<file path="config.mk">
export PLATFORM = ihp-sg13g2
export DESIGN_NAME = saph_raster_stepper
export DESIGN_NICKNAME = d
export VERILOG_FILES = /design/src/rtl/saph_raster_stepper.sv
export SDC_FILE = /design/constraint.sdc
export NUM_CORES = 1
export LEC_CHECK = 0
export ABC_AREA = 1
export BUFFER_PORTS_ARGS = -buffer_cell sg13g2_buf_2
export CAP_MARGIN = 20
export CORE_ASPECT_RATIO = 1.4
export CORE_MARGIN = 25
export CORE_UTILIZATION = 59
export CTS_CLUSTER_SIZE = 8
export DETAILED_ROUTE_END_ITERATION = 8
export PLACE_DENSITY = 0.8
export SYNTH_ARGS = -nofsm -noshare
export SYNTH_HDL_FRONTEND = slang
export SYNTH_SLANG_ARGS = --single-unit
</file>
<file path="constraint.sdc">
create_clock -name clk -period 2.3 [get_ports clk]
set_input_delay 0.345 -clock clk [delete_from_list [all_inputs] [get_ports clk]]
set_output_delay 0.345 -clock clk [all_outputs]
set_load 0.05 [all_outputs]
</file>
<file path="src/rtl/saph_raster_stepper.sv">
// Row-major scan controller driving the row/pixel float incrementers; start to first out_valid is 3 cycles.
// out_valid holds with stable coordinates until out_ready; no count pulse is issued while stalled or awaiting a ready.
module saph_raster_stepper #(
  parameter int coord_width = 16
) (
  input  logic                   clk,
  input  logic                   rst,
  input  logic                   start,
  output logic                   busy,
  output logic                   done,
  input  logic [coord_width-1:0] x0,
  input  logic [coord_width-1:0] y0,
  input  logic [coord_width-1:0] width,
  input  logic [coord_width-1:0] height,
  output logic                   row_latch,
  output logic                   row_count,
  input  logic                   row_ready,
  output logic                   px_latch,
  output logic                   px_count,
  input  logic                   px_ready,
  output logic                   out_valid,
  input  logic                   out_ready,
  output logic [coord_width-1:0] out_x,
  output logic [coord_width-1:0] out_y,
  output logic                   out_last
);

  localparam logic [2:0] IDLE  = 3'd0;
  localparam logic [2:0] INIT  = 3'd1;
  localparam logic [2:0] ROW   = 3'd2;
  localparam logic [2:0] EMIT  = 3'd3;
  localparam logic [2:0] PWAIT = 3'd4;
  localparam logic [2:0] RWAIT = 3'd5;

  localparam logic [coord_width-1:0] ONE = {{(coord_width-1){1'b0}}, 1'b1};

  logic [2:0]             state;
  logic [coord_width-1:0] x0_q, y0_q, w_q, h_q;
  logic [coord_width-1:0] col, row;
  logic                   done_q;
  logic                   col_last, row_last, accept;

  // Compare against width-1 rather than col+1 so a full-range width cannot overflow.
  assign col_last = (col == w_q - ONE);
  assign row_last = (row == h_q - ONE);
  assign accept   = (state == EMIT) && out_ready;

  assign busy      = (state != IDLE);
  assign done      = done_q;
  assign row_latch = (state == INIT);
  assign px_latch  = (state == ROW);
  assign out_valid = (state == EMIT);
  assign px_count  = accept && !col_last;
  assign row_count = accept && col_last && !row_last;
  assign out_last  = out_valid && col_last && row_last;
  assign out_x     = x0_q + col;
  assign out_y     = y0_q + row;

  always_ff @(posedge clk) begin
    if (rst) begin
      state  <= IDLE;
      x0_q   <= '0;
      y0_q   <= '0;
      w_q    <= '0;
      h_q    <= '0;
      col    <= '0;
      row    <= '0;
      done_q <= 1'b0;
    end else begin
      done_q <= 1'b0;
      case (state)
        IDLE: begin
          if (start) begin
            if (width != '0 && height != '0) begin
              x0_q  <= x0;
              y0_q  <= y0;
              w_q   <= width;
              h_q   <= height;
              col   <= '0;
              row   <= '0;
              state <= INIT;
            end else begin
              done_q <= 1'b1;
            end
          end
        end
        INIT: state <= ROW;
        ROW:  state <= EMIT;
        EMIT: begin
          if (out_ready) begin
            if (!col_last) begin
              col   <= col + ONE;
              state <= PWAIT;
            end else if (!row_last) begin
              col   <= '0;
              row   <= row + ONE;
              state <= RWAIT;
            end else begin
              state  <= IDLE;
              done_q <= 1'b1;
            end
          end
        end
        PWAIT: if (px_ready) state <= EMIT;
        RWAIT: if (row_ready) state <= ROW;
        default: state <= IDLE;
      endcase
    end
  end

endmodule

</file>
==> results of run 1 <==
## final timing paths
path	from	endpoint	slack (ps)
worst min register to register	y0_q[8]	y0_q[8]	300
worst max register to register	w_q[4]	col[0]	-320
worst max-delay path	w_q[4]	px_count	-410
worst min-delay path	rst	state[1]	170
## cell usage in the layout (no fill, tap or decap), types with 31 or more instances in the layout
cell type / synthesis / routed
a21oi_1: 112 / 102
buf_1: 30 / 179
buf_2: 5 / 107
buf_8: 5 / 31
dfrbpq_1: 100 / 88
inv_1: 156 / 157
nand2_1: 249 / 172
nand2_2: 35 / 112
nand3_1: 61 / 61
nor2_1: 70 / 52
nor2_2: 39 / 57
o21ai_1: 77 / 77
tiehi: 1 / 100
xnor2_1: 40 / 40
## registers in the layout, summed over array words and instances, names as in the netlist
| name | flops |
|---|---|
| col | 16 |
| h_q | 16 |
| row | 16 |
| w_q | 16 |
| x0_q | 16 |
| y0_q | 16 |
| state | 3 |
| done | 1 |
## cell families (layout without fill, tap and decap cells)
family | Yosys count | in the layout | synth area share (%)
AND/OR/NAND/NOR | 533 | 533 | 33.85
buffers and inverters | 203 | 515 | 9.988
XOR/XNOR | 57 | 57 | 6.239
other | 1 | 100 | 0.05473
AO/OA/AOI/OAI | 189 | 189 | 12.93
flip-flops | 100 | 100 | 36.94
## power by group
| group | internal [uW] | switching, uW |
|---|---|---|
| Sequential | 3130 | 304 |
| Clock | 1060 | 557 |
| Combinational | 2370 | 3120 |
## layout make-up
cell class	count	area [um2]	area share, %
clock buffer	17	749.3	4.099
clock inverter	12	65.32	0.3573
inverter	157	887.2	4.853
multi-input combinational	779	7459	40.80
sequential	100	4921	26.92
tie	100	725.8	3.970
timing repair buffer	329	3475	19.01
## layer usage
layer / global-route usage [%] / vias to the layer above / share of wire, % / routed length (um)
Metal3: 13.15 / 389 / 36 / 11710
Metal5: 0 / - / 0 / 0
Metal1: - / 4208 / - / -
Metal2: 28.99 / 3598 / 56 / 18210
Metal4: 1.146 / 0 / 8.5 / 2764
## what timing repair did
action,CTS,global route
gates cloned,0,0
pin swaps,41,53
setup endpoints to repair,24,52
setup buffers,140,38
resized for setup,102,130
## metrics by stage
| step | setup WS [ps] | power (uW) | area, um2 | utilization [%] | hold WS (ps) |
|---|---|---|---|---|---|
| after floorplan | -9.440 | 6498 | 13990 | - | 279.1 |
| after global placement | 33.21 | 7269 | 15090 | 68.76 | 290.3 |
| after detailed placement | -51.09 | 7378 | 15090 | 68.76 | 293.9 |
| after CTS | -267.7 | 9709 | 17450 | 79.51 | 156.8 |
| after global routing | -588.1 | 11110 | 18280 | 83.29 | 152.7 |
| final | -411.3 | 10540 | 18280 | 83.29 | 171.0 |
==> flow_metrics.env, run 1 <==
export IMPL_outcome="complete, but fails checks"
export IMPL_violations="max-fanout violations, negative setup slack"
export IMPL_ys_warn_count=1
export IMPL_synth_cell_types=25
export IMPL_period_minus_slack_ps=2711
export IMPL_slowest_delay_ps=180
export IMPL_drive_gt1_share_pct=25.57
export IMPL_clkTransAtPathRegs_ps=30
export IMPL_rr_worst_depth=26
export IMPL_worst_pin_slew_ps=476.0
export IMPL_fmax_mhz=368.8
export IMPL_critPathTopFamily="simple AND/OR/NAND/NOR gates"
export IMPL_fin_crit_sh_pct=117.9
export IMPL_portBuffers=109
export IMPL_cp_depth=20
export IMPL_dp_hpwl_um=21990
export IMPL_crit_type="reg2out"
export IMPL_drc_errors=0
export IMPL_placed_cells=1318
export IMPL_slew_headroom_pct=81.02
export IMPL_overflow=0
export IMPL_antenna_found_initial=0
export IMPL_place_congestion=0.5334
export IMPL_nFillCells=874
export IMPL_ant_nets=0
export IMPL_power_leakage_uw=0.3779
export IMPL_setup_tns_final_ps=-11120
export IMPL_fin_ws_ps=-411.3
export IMPL_grt_max_degree=17
export IMPL_setup_viol=43
export IMPL_critPathCaptureType="output port"
export IMPL_required_ps=1960
export IMPL_cts_root_buf="buf_8"
export IMPL_drv_fanout=1
export IMPL_synth_common_cells="nand2_1 (249), inv_1 (156), a21oi_1 (112)"
export IMPL_core_area_um2=21950
export IMPL_fin_cells=1494
export IMPL_yosys_register_bits=100
export IMPL_drv_cap=0
export IMPL_peakVddDrop_v=0.01615
export IMPL_min_path_type="in2reg"
export IMPL_p_per_area_nw_per_um2=576.6
export IMPL_io_pins=110
export IMPL_ys_flop_type="dfrbpq_1"
export IMPL_fin_skew_ps=6.366
export IMPL_finalHoldViolCount=0
export IMPL_path_buf_inv=7
export IMPL_syn_inst=1083
export IMPL_tap_cell_count=0
export IMPL_synth_area_um2=13260
export IMPL_crit_arrival_ps=2370
export IMPL_grt_pass1_wl_um=48400
export IMPL_slew_viol_final=0
export IMPL_cp_slowest_cell="dfrbpq_1"
export IMPL_clkLatencyLatePin_ps=300
export IMPL_area_growth_pct=37.86
export IMPL_final_nets=1554
export IMPL_wl_per_cell_um=21.88
export IMPL_ctsHoldBuffers=0
export IMPL_cts_buffers=17
export IMPL_yosysMostFrequentCell="nand2_1"
export IMPL_die_area_um2=40180
export IMPL_synth_yosys_seq_area_share_pct=36.94
export IMPL_cts_buffer_depth=2
export IMPL_die_h_um=227.4
export IMPL_via_count=8195
export IMPL_synthTopCellsByArea="dfrbpq_1 (37%), nand2_1 (14%), a21oi_1 (7.7%)"
export IMPL_track_usage_pct=10.34
export IMPL_htree_levels=4
export IMPL_synth_top_area_share_pct=36.94
export IMPL_rsz0062_at_grt="yes"
export IMPL_antenna_cells=0
export IMPL_drt_initial_drc_count=525
export IMPL_vias_per_cell=5.485
export IMPL_routed_wl_um=32690
export IMPL_syn_avg_cell_area_um2=12.25
export IMPL_start_util_pct=60.41
export IMPL_critPathMaxFanout=3
export IMPL_die_w_um=176.7
export IMPL_cts_tree="done"
export IMPL_cp_cell_sequence="inv_1, nand4_1, nor3_2, buf_2, nand3_1, nor2_2, nand3_1, buf_1, nand2_2, nand2_2, nand2_2, nand3_1, nor2_2, nand3_1, buf_1, buf_2, buf_8, nand2_2, nor2_2, buf_8"
export IMPL_cp_start_kind="flip-flop"
export IMPL_placement_rows=46
export IMPL_firstDrtPassIters=5
export IMPL_synth_top_area_cell="dfrbpq_1"
export IMPL_grt_pass1_vias=7663
export IMPL_clkSinkCount=100
export IMPL_min_path_cells=2
Power figures use the tool's default switching activity.
==> inputs of run 2 (changes only) <==
CELL_PAD_IN_SITES_DETAIL_PLACEMENT = 2   (was default)
CELL_PAD_IN_SITES_GLOBAL_PLACEMENT = 2   (was default)
CORE_UTILIZATION = 36   (was 59)
PLACE_DENSITY = 0.81   (was 0.8)
==> run 2 against run 1 <==
The flow still finishes with violations (max-fanout violations, negative setup slack). Largest cell class unchanged. Global-route usage decreased by 2.1 points. Highest routed layer unchanged. Worst hold slack got worse by 2.3 ps. Count of clock-buffer cells in the layout is the same. Largest power group unchanged. Non-clock buffer count is 5 lower. Utilization down 33 points.
==> flow_metrics.env, run 2 (synthesized netlist as in run 1, its figures left out) <==
export IMPL_drv_cap=0
export IMPL_fin_util_pct=50.46
export IMPL_final_cell_mix="buf_1 (174), nand2_1 (168), inv_1 (161)"
export IMPL_fin_crit_sh_pct=126.5
export IMPL_track_usage_pct=8.268
export IMPL_placed_area_um2=15470
export IMPL_grt_pass1_vias=8234
export IMPL_finalHoldViolCount=0
export IMPL_placement_rows=59
export IMPL_worst_pin_slew_ps=476.0
export IMPL_min_path_type="in2reg"
export IMPL_required_ps=1960
export IMPL_nFillCells=2470
export IMPL_cp_start_kind="flip-flop"
export IMPL_die_h_um=277.1
export IMPL_final_nets=1549
export IMPL_setup_viol=45
export IMPL_place_congestion=0.5040
export IMPL_die_w_um=212.2
export IMPL_p_per_area_nw_per_um2=584.7
export IMPL_core_area_um2=36080
export IMPL_wl_per_cell_um=26.67
export IMPL_outcome="complete, but fails checks"
export IMPL_clkLatencyLatePin_ps=310
export IMPL_overflow=0
export IMPL_clkSinkCount=100
export IMPL_tap_cell_count=0
export IMPL_slew_headroom_pct=81.02
export IMPL_cts_tree="done"
export IMPL_final_common_cell="buf_1"
export IMPL_grt_pass1_wl_um=56320
export IMPL_drv_fanout=1
export IMPL_violations="max-fanout violations, negative setup slack"
export IMPL_metal4_length_um=1438
export IMPL_fin_skew_ps=5.082
export IMPL_route_metal3_wl_um=13670
export IMPL_crit_type="reg2out"
export IMPL_antenna_found_initial=0
export IMPL_area_growth_pct=37.26
export IMPL_htree_levels=4
export IMPL_power_leakage_uw=1.191
export IMPL_drive_gt1_share_pct=26.12
export IMPL_io_pins=110
export IMPL_cts_root_buf="buf_8"
export IMPL_rsz0062_at_grt="yes"
export IMPL_fin_ws_ps=-608.4
export IMPL_top_layer_used="Metal4"
export IMPL_peakVddDrop_v=0.02669
export IMPL_wl_metal2_um=24600
export IMPL_crit_arrival_ps=2560
export IMPL_slew_viol_final=0
export IMPL_routed_wl_um=39710
export IMPL_r2r_slack_ps=-580
export IMPL_critPathMaxFanout=4
export IMPL_critPathCaptureType="output port"
export IMPL_dp_hpwl_um=27670
export IMPL_cts_buffer_depth=2
export IMPL_clkTransAtPathRegs_ps=30
export IMPL_cts_buffers=17
export IMPL_ant_nets=0
export IMPL_start_util_pct=36.76
export IMPL_vias_per_cell=5.420
export IMPL_grt_max_degree=17
export IMPL_period_minus_slack_ps=2908
export IMPL_fmax_mhz=343.8
export IMPL_firstDrtPassIters=4
export IMPL_antenna_cells=0
export IMPL_portBuffers=109
export IMPL_via_count=8071
export IMPL_die_area_um2=58800
export IMPL_design_area_um2=18200
export IMPL_drt_initial_drc_count=514
export IMPL_drc_errors=0
run 2: cell types whose count changed in the layout (fill, tap and decap cells not counted), moves of 5 or more:
cell / delta
nor2_1: -5
buf_1: -5
buf_8: -7
nor2_2: +5
run 2: path summary, 6_finish.rpt:
kind	cells past startpoint	start	endpoint
setup / recovery	17	w_q[1]	px_count
hold reg to reg	2	y0_q[8]	y0_q[8]
setup reg to reg	24	w_q[1]	state[0]
hold / removal	2	rst	state[1]
run 2: area by class of cell:
| type | instances | area, um2 | share of cell area [%] |
|---|---|---|---|
| clock buffers | 17 | 749.3 | 4.117 |
| clock inverters | 12 | 65.32 | 0.3589 |
| inverters | 157 | 872.7 | 4.795 |
| multi-input cells | 779 | 7517 | 41.30 |
| flip-flops and latches | 100 | 4919 | 27.02 |
| tie cells | 100 | 725.8 | 3.987 |
| repair buffers | 324 | 3353 | 18.42 |
run 2: metrics by stage:
step / setup WS (ps) / hold WS (ps) / cells / TNS, ps / total power [uW]
after CTS: -439.7 / 143.6 / 1442 / -2485 / 9789
after global routing: -860.6 / 130.4 / 1489 / -29830 / 11300
after detailed placement: -104.9 / 301.0 / 1358 / -1002 / 7732
after global placement: -8.064 / 289.7 / 1358 / -8.064 / 7551
final: -608.4 / 168.7 / 1489 / -19820 / 10640
after floorplan: -9.440 / 279.1 / 1182 / -9.440 / 6498
run 2: metal layers:
metal / global-route usage, % / vias to the layer above
Metal5: 0 / -
Metal4: 0.3490 / 0
Metal3: 10.56 / 159
Metal2: 23.64 / 3711
Metal1: - / 4201
run 2: critical path, cell delays in order, from the launching register on:
cell and delay, ps:
dfrbpq_2 190, nor2_2 80, nand4_1 180, nor3_2 170, buf_8 110, nand4_1 150, nor3_2 160, buf_1 100
nand4_1 180, xnor2_1 170, nor2_1 100, nand3_1 180, buf_1 110, buf_2 90, buf_8 80, nand2_2 40
nor2_2 60, buf_8 100
run 2: repair_timing:
item,CTS,global route
hold buffers,0,0
resized for setup,67,148
gates cloned,0,0
endpoints found under the hold margin,0,0
pin swaps,25,52
setup endpoints to repair,44,52
setup buffers,55,72
run 2: power breakdown:
group	internal [uW]	total, uW	switching, uW
combinational	2330	5570	3240
sequential	3130	3430	303
clock	1060	1640	577
total	6520	10600	4120
==> inputs of run 3 (changes only) <==
SKIP_LAST_GASP = 1   (was default)
==> run 3 against run 2 <==
The run still ends with max-fanout violations, negative setup slack unresolved. Utilization down 0.41 points. Count of clock-buffer cells in the layout unchanged. Power down 0.95%. Global-route usage about the same. Fmax up 4.0%. Sequential share of layout area up 0.22 points. Design area down 0.81%. Worst hold slack worse by 13 ps. Critical path depth down 3. Largest power group unchanged.
==> flow_metrics.env, run 3 (synthesized netlist as in run 1, its figures left out) <==
export IMPL_outcome="complete, but fails checks"
export IMPL_violations="max-fanout violations, negative setup slack"
export IMPL_rsz0062_at_grt="yes"
export IMPL_area_growth_pct=36.15
export IMPL_rr_endpoint="state[0]"
export IMPL_tap_cell_count=0
export IMPL_min_delay_start="rst"
export IMPL_clkLatencyLatePin_ps=320
export IMPL_crit_type="reg2out"
export IMPL_cp_cell_sequence="nor2_2, nand4_1, nor3_2, nand4_1, buf_2, buf_8, o21ai_1, nand3_1, nand2_2, nand3_1, nor4_2, nand3_1, nor4_2, buf_8"
export IMPL_die_w_um=212.2
export IMPL_crit_top_cell="nand3_1"
export IMPL_antenna_cells=0
export IMPL_design_area_um2=18060
export IMPL_ctsHoldBuffers=0
export IMPL_clkSinkCount=100
export IMPL_die_h_um=277.1
export IMPL_sequentialPowerShare_pct=32.5
export IMPL_fin_util_pct=50.05
export IMPL_grt_pass1_wl_um=56260
export IMPL_critPathTopFamily="simple AND/OR/NAND/NOR gates"
export IMPL_min_path_cells=2
export IMPL_place_congestion=0.5040
export IMPL_final_common_cell="nand2_1"
export IMPL_fin_cells=1485
export IMPL_min_path_type="in2reg"
export IMPL_placed_area_um2=15470
export IMPL_power_leakage_uw=1.196
export IMPL_dp_hpwl_um=27670
export IMPL_drv_fanout=1
export IMPL_setup_viol=47
export IMPL_core_area_um2=36080
export IMPL_setup_tns_final_ps=-14780
export IMPL_antenna_found_initial=0
export IMPL_routed_wl_um=39350
export IMPL_slew_viol_final=0
export IMPL_final_cell_mix="nand2_1 (183), buf_1 (175), inv_1 (161)"
export IMPL_slowest_delay_ps=240
export IMPL_p_per_area_nw_per_um2=583.8
export IMPL_p_int_uw=6474
export IMPL_cp_slowest_cell="nor4_2"
export IMPL_track_usage_pct=8.253
export IMPL_required_ps=1960
export IMPL_drc_errors=0
export IMPL_grt_max_degree=17
export IMPL_path_buf_inv=3
export IMPL_rr_worst_depth=24
export IMPL_die_area_um2=58800
export IMPL_cts_tree="done"
export IMPL_overflow=0
export IMPL_period_minus_slack_ps=2796
export IMPL_grt_pass1_vias=8252
export IMPL_via_count=7948
export IMPL_drv_cap=0
export IMPL_placed_cells=1358
export IMPL_crit_arrival_ps=2450
export IMPL_cp_start_kind="flip-flop"
export IMPL_combPwrFrac_pct=51.9
export IMPL_cp_depth=14
export IMPL_peakVddDrop_v=0.01929
export IMPL_min_to="state[1]"
export IMPL_cts_buffers=17
export IMPL_start_util_pct=36.76
export IMPL_vias_per_cell=5.352
export IMPL_drt_initial_drc_count=419
export IMPL_finalHoldViolCount=0
export IMPL_drive_gt1_share_pct=24.44
export IMPL_wl_per_cell_um=26.50
export IMPL_cts_root_buf="buf_8"
export IMPL_worst_pin_slew_ps=522.9
export IMPL_fin_skew_ps=22.19
export IMPL_fin_crit_sh_pct=121.6
export IMPL_htree_levels=4
export IMPL_fmax_mhz=357.6
export IMPL_r2r_start="w_q[1]"
export IMPL_slew_headroom_pct=79.15
export IMPL_whs_ps=155.2
export IMPL_p_sw_uw=4065
export IMPL_firstDrtPassIters=5
export IMPL_clock_power_share_pct=15.5
export IMPL_critPathMaxFanout=5
export IMPL_swShare_pct=38.57
export IMPL_clkTransAtPathRegs_ps=30
export IMPL_fin_ws_ps=-496.3
export IMPL_placement_rows=59
export IMPL_io_pins=110
export IMPL_final_nets=1545
export IMPL_r2r_slack_ps=-450
export IMPL_nFillCells=2487
export IMPL_portBuffers=109
export IMPL_ant_nets=0
export IMPL_cts_buffer_depth=2
export IMPL_critPathCaptureType="output port"
## run 3: changes by cell type in the layout (fill, tap and decap cells not counted), sizes merged
| cell | previous run | this run |
|---|---|---|
| buf | 341 | 337 |
## run 3: routing by layer
metal | vias up | GRT usage (%) | routed length [um]
Metal5 | - | 0 | 0
Metal4 | 0 | 0.3044 | 1147
Metal3 | 135 | 10.58 | 13480
Metal2 | 3614 | 23.58 | 24730
Metal1 | 4199 | - | -
## run 3: power by group through the flow
stage | clock network, uW | logic [uW] | registers (uW)
2_1_floorplan | 0 | 3180 | 3320
3_3_place_gp | 0 | 4140 | 3410
3_5_place_dp | 0 | 4300 | 3430
4_1_cts | 1660 | 4700 | 3420
5_1_grt | 1740 | 5980 | 3480
6_report | 1640 | 5480 | 3430
## run 3: worst max path at each step
stage,slack [ps],from,endpoint
after global placement,-8,h_q[0],out_last
after floorplan,-9,w_q[1],row_count
after detailed placement,-100,h_q[1],out_last
after global routing,-790,w_q[1],row_count
after CTS,-440,h_q[1],out_last
final,-500,h_q[1],out_last
## run 3: stage by stage
stage          power [uW]  setup WS [ps]
2_1_floorplan        6498         -9.440
3_3_place_gp         7551         -8.064
3_5_place_dp         7732         -104.9
4_1_cts              9781         -439.7
5_1_grt             11210         -785.3
6_report            10540         -496.3
## run 3: final cells by class
cell class | instances | area (um2) | area share (%)
Sequential cell | 100 | 4919 | 27.24
Clock buffer | 17 | 749.3 | 4.150
Tie cell | 100 | 725.8 | 4.020
Multi-Input combinational cell | 779 | 7437 | 41.19
Timing Repair Buffer | 320 | 3286 | 18.20
Inverter | 157 | 872.7 | 4.834
Clock inverter | 12 | 65.32 | 0.3618
## run 3: what timing repair did
action	4_1_cts	5_1_grt
pin swaps	25	55
gates resized for setup	64	122
setup buffers	55	68
endpoints found under the setup margin	44	52
cloned	0	0
